## src/rtl/fetch_sequencer.sv

```systemverilog
// Fetch/issue/resolve sequencer for a single-issue core: owns the PC, fetches one
// instruction at a time, hands it to decode and selects the next PC on resolution.
module fetch_sequencer #(
    parameter logic [15:0] RESET_VECTOR = 16'h0000
) (
    input  logic        clock,
    input  logic        reset,
    output logic        imem_req,
    output logic [15:0] imem_addr,
    input  logic        imem_ready,
    input  logic [15:0] imem_rdata,
    output logic        instr_valid,
    input  logic        decode_ready,
    output logic [15:0] instr,
    output logic [15:0] instr_pc,
    input  logic        resolve_valid,
    input  logic        flag_branch,
    input  logic        aluZero,
    input  logic [15:0] branchOff,
    input  logic        flag_jump,
    input  logic [15:0] jumpAddr,
    input  logic        halt_req,
    output logic [15:0] pc,
    output logic        halted,
    output logic        misalign_err,
    output logic [15:0] retired
);

    typedef enum logic [1:0] {FETCH, ISSUE, EXEC, HALT} state_t;

    state_t      state_reg, state_next;
    logic [15:0] pc_reg, instr_reg, instr_pc_reg, retired_reg;
    logic        imem_req_reg, instr_valid_reg, halted_reg, misalign_reg;
    logic [15:0] seq_addr, target;
    logic        fetch_done, issue_done, resolve_done;

    // Acceptance is gated by the registered request so the reset-exit cycle
    // (state FETCH, request still low) can never capture a word.
    assign fetch_done   = (state_reg == FETCH) && imem_req_reg && imem_ready;
    assign issue_done   = (state_reg == ISSUE) && decode_ready;
    assign resolve_done = (state_reg == EXEC) && resolve_valid;

    always_comb begin
        seq_addr = instr_pc_reg + 16'd2;
        if (flag_jump)
            target = jumpAddr;
        else if (flag_branch && aluZero)
            target = seq_addr + branchOff;
        else
            target = seq_addr;
    end

    always_comb begin
        state_next = state_reg;
        case (state_reg)
            FETCH: if (fetch_done)   state_next = ISSUE;
            ISSUE: if (issue_done)   state_next = EXEC;
            EXEC:  if (resolve_done) state_next = halt_req ? HALT : FETCH;
            HALT:  state_next = HALT;
            default: state_next = FETCH;
        endcase
    end

    always_ff @(posedge clock) begin
        if (reset) begin
            state_reg       <= FETCH;
            pc_reg          <= RESET_VECTOR;
            instr_reg       <= 16'h0000;
            instr_pc_reg    <= 16'h0000;
            retired_reg     <= 16'h0000;
            imem_req_reg    <= 1'b0;
            instr_valid_reg <= 1'b0;
            halted_reg      <= 1'b0;
            misalign_reg    <= 1'b0;
        end else begin
            state_reg       <= state_next;
            imem_req_reg    <= (state_next == FETCH);
            instr_valid_reg <= (state_next == ISSUE);
            halted_reg      <= (state_next == HALT);
            misalign_reg    <= resolve_done && target[0];
            if (fetch_done) begin
                instr_reg    <= imem_rdata;
                instr_pc_reg <= pc_reg;
            end
            if (resolve_done) begin
                pc_reg      <= {target[15:1], 1'b0};
                retired_reg <= retired_reg + 16'd1;
            end
        end
    end

    assign imem_req     = imem_req_reg;
    assign imem_addr    = pc_reg;
    assign instr_valid  = instr_valid_reg;
    assign instr        = instr_reg;
    assign instr_pc     = instr_pc_reg;
    assign pc           = pc_reg;
    assign halted       = halted_reg;
    assign misalign_err = misalign_reg;
    assign retired      = retired_reg;

endmodule

```

## config.mk

```make
export PLATFORM = ihp-sg13g2
export DESIGN_NAME = fetch_sequencer
export DESIGN_NICKNAME = d
export VERILOG_FILES = /design/src/rtl/fetch_sequencer.sv
export SDC_FILE = /design/constraint.sdc
export NUM_CORES = 1
export LEC_CHECK = 0
export BUFFER_PORTS_ARGS = -buffer_cell sg13g2_buf_4
export CORE_MARGIN = 20
export CORE_UTILIZATION = 52
export CTS_CLUSTER_SIZE = 4
export DETAILED_ROUTE_END_ITERATION = 7
export HOLD_SLACK_MARGIN = 0.15
export PLACE_DENSITY = 0.82
export SLEW_MARGIN = 0
export SYNTH_ARGS = -nofsm -noshare
export SYNTH_HDL_FRONTEND = slang
export SYNTH_SLANG_ARGS = --single-unit
export TNS_END_PERCENT = 5
```

## constraint.sdc

```tcl
create_clock -name clock -period 6.35 [get_ports clock]
set_input_delay 0.3175 -clock clock [delete_from_list [all_inputs] [get_ports clock]]
set_output_delay 0.3175 -clock clock [all_outputs]
set_load 0.01 [all_outputs]
```

==> metrics.md <==
| Metric | Value |
|---|---|
| Hold_ws | `between 0.15 and 0.2 ns` |
| Core ar. | `between 15000 and 20000 µm²` |
| GRT Total Usage | `0.09654` |
| Slew HR | `0.8472` |
| YS warnings | `1` |
| Max FO, Critical Path | `8` |
| Via count | `around 4600` |
| RD Place Congestion | `between 0.5 and 0.6` |
| Starting DRT DRC Count | `307` |
| CTS buffer count | `17` |
| CTS H-tree depth | `4` |
| Layout area overhead | `34.77%` |
| P_int | `~840 µW` |
| Die footprint | `around 28000 µm²` |
| Final Util | `0.7337` |
| Register area share after synthesis | `0.4007` |
| Grt total ovfl | `0` |
| Clock-pin transition on the worst setup and hold timing paths | `about 0.04 ns` |
| Largest cells by area after synthesis | `dfrbpq_1 (40%), nand2_1 (10%), a21oi_1 (7.9%)` |
| Worst-skew pair later-pin latency | `approximately 0.33 ns` |
| # diodes | `0` |
| Die Y | `~170 µm` |
| PortBufs | `roughly 140` |
| Vias in the first global route | `roughly 4500` |
| Worst Setup End Kind | `flip-flop` |
| Worst Max-Slew Pin Slew | `0.3832 ns` |
| Non-filler cells, final | `823` |
| Flop pwr share | `0.582` |
| Crit start category | `flip-flop` |
| Tap cell count | `0` |
| P_leak | `0.3364 µW` |
| IO Pins | `between 100 and 150` |
| Total Nets Final | `870` |
| Setup Viol. Count Final | `0` |
| Tmin final | `between 2 and 3 ns` |
| # DRC | `0` |
| WP data required | `between 6 and 7 ns` |
| Die W | `around 170 µm` |
| Initial Utilization | `0.5444` |
| Clock buffer depth | `2` |
| Clk_skew | `roughly 0.003 ns` |
| Primary FF master, synth | `dfrbpq_1` |
| Synth Instances | `600` |
| Worst EP arrival | `2.73 ns` |
| Mapped Avg Cell Area | `13.86 µm²` |
| Failing checks | `fanout limit` |
| Max-fanout violation count | `1` |
| Combinational Power Share | `0.101` |
| Fill count | `713` |
| Pins over their slew limit | `0` |
| Max Clk Rate | `between 300 and 400 MHz` |
| Cell with the most instances after synthesis | `nand2_1` |
| Synthesized flop and latch total | `68` |
| Post-route ant nets | `0` |
| Drt pass-1 iters | `5` |
| Worst Hold Class | `in2reg` |
| First-pass GRT wire length | `30970 µm` |
| Net Sw Frac | `0.1842` |
| Fin crit share | `0.4000` |
| Peak supply drop | `between 1.5 and 2 mV` |
| Clock Sinks | `around 70` |
| Mapped cell area | `around 8300 µm²` |
| Sw power | `189.2 µW` |
| Library cells used by synthesis | `37` |
| Final Hold Vio Count | `0` |
| CTS root buffer | `buf_4` |
| Clock network fraction of total power | `0.318` |
| Routed length per instance | `24.33 µm` |
| Post-synth top cells | `nand2_1 (114), a21oi_1 (72), dfrbpq_1 (68)` |
| Dpl cells | `between 700 and 800` |
| # rows | `32` |
| TritonCTS clock tree | `done` |
| Max Cap Viol | `0` |
| Largest net degree at the start of global routing | `17` |
| Antenna violations before repair | `0` |
| Cell accounting for the most synthesized area | `dfrbpq_1` |
| Setup_tns | `0 ns` |
| Power density cells | `between 90 and 100 nW/µm²` |
| Fraction of layout cells with a size suffix above 1 | `0.1968` |
| Critical path class | `reg2reg` |
| RSZ-0062 raised after global routing | `no` |
| Status | `complete, but fails checks` |
| Top-area cell type share of the netlist area | `0.4007` |
| DRT Wirelength | `20030 µm` |
| DP HPWL | `15600 µm` |
| DR vias/cell | `~5.6` |
worst paths after layout:
check           startpoint       endpoint  slack [ns]  cells after the start
max            instr_pc[3]  imem_addr[14]        3.81                     12
min          imem_rdata[0]       instr[0]        0.17                      3
max reg2reg    instr_pc[3]  imem_addr[14]        3.81                     12
min reg2reg      instr[11]      instr[11]        0.30                      2
layout by cell type (no fill, tap or decap), drive strengths merged:
| cell | Yosys | final |
|---|---|---|
| a21o | 5 | 5 |
| a21oi | 73 | 73 |
| a221oi | 10 | 10 |
| a22oi | 5 | 5 |
| and2 | 12 | 12 |
| and3 | 4 | 4 |
| and4 | 2 | 2 |
| buf | 68 | 195 |
| dfrbpq | 68 | 68 |
| dlygate4sd3 | 0 | 15 |
| inv | 18 | 30 |
| mux2 | 11 | 11 |
| nand2 | 114 | 114 |
| nand2b | 4 | 4 |
| nand3 | 21 | 21 |
| nand4 | 5 | 5 |
| nor2 | 56 | 56 |
| nor2b | 5 | 5 |
| nor3 | 23 | 23 |
| nor4 | 4 | 4 |
| o21ai | 30 | 30 |
| or2 | 5 | 5 |
| or3 | 4 | 4 |
| or4 | 2 | 2 |
| tiehi | 1 | 68 |
| tielo | 1 | 3 |
| xnor2 | 33 | 33 |
| xor2 | 16 | 16 |
logic make-up (layout without fill, tap and decap cells):
group | count (synthesis) | count (layout) | share of synthesized area
compound gates | 123 | 123 | 0.1447
xor+xnor | 49 | 49 | 0.08555
buf+inv | 86 | 240 | 0.08381
flops | 68 | 68 | 0.4007
mux | 11 | 11 | 0.02401
other cells | 2 | 71 | 0.001746
simple gates | 261 | 261 | 0.2595
power groups by stage:
stage          sequential, µW  clock (µW)  combinational, µW
2_1_floorplan             603           0               47.1
3_3_place_gp              603           0               93.5
3_5_place_dp              603           0               95.4
4_1_cts                   597         334                101
5_1_grt                   598         352                113
6_report                  597         327                103
routing by layer:
metal | global-route usage | routed length (µm)
Metal5 | 0 | 24
Metal4 | 0.003074 | 935
Metal3 | 0.1377 | 7974
Metal2 | 0.2604 | 11090
critical path, cell delays in order (launching register included):
cell      delay (ns)
dfrbpq_1        0.20
buf_1           0.15
and3_2          0.23
and4_1          0.24
nand3_1         0.24
nor2_2          0.11
nand3_1         0.18
nor2_2          0.21
xor2_1          0.28
mux2_1          0.23
nor3_1          0.09
a21oi_1         0.08
a221oi_1        0.14
final cells by class:
cell class	instances	area, µm²	area share
inverter	18	97.98	0.008745
timing repair buffer	193	2531	0.2259
clock inverter	12	65.32	0.005830
clock buffer	17	391.9	0.03498
sequential	68	3331	0.2973
multi-input combinational	444	4271	0.3812
tie	71	515.3	0.04599
repair_timing:
item	CTS	global route
hold buffers	13	2
resized for setup	0	0
endpoints found under the hold margin	13	2
setup buffers	0	0
through the flow:
step | setup WS, ns | power [µW] | area, µm²
6_report | 3.810 | 1027 | 11200
5_1_grt | 3.600 | 1063 | 11200
4_1_cts | 3.806 | 1032 | 11170
3_5_place_dp | 3.856 | 698.6 | 10500
3_3_place_gp | 3.974 | 696.2 | 10500
2_1_floorplan | 4.173 | 650.5 | 8814
Power figures use the tool's default switching activity.
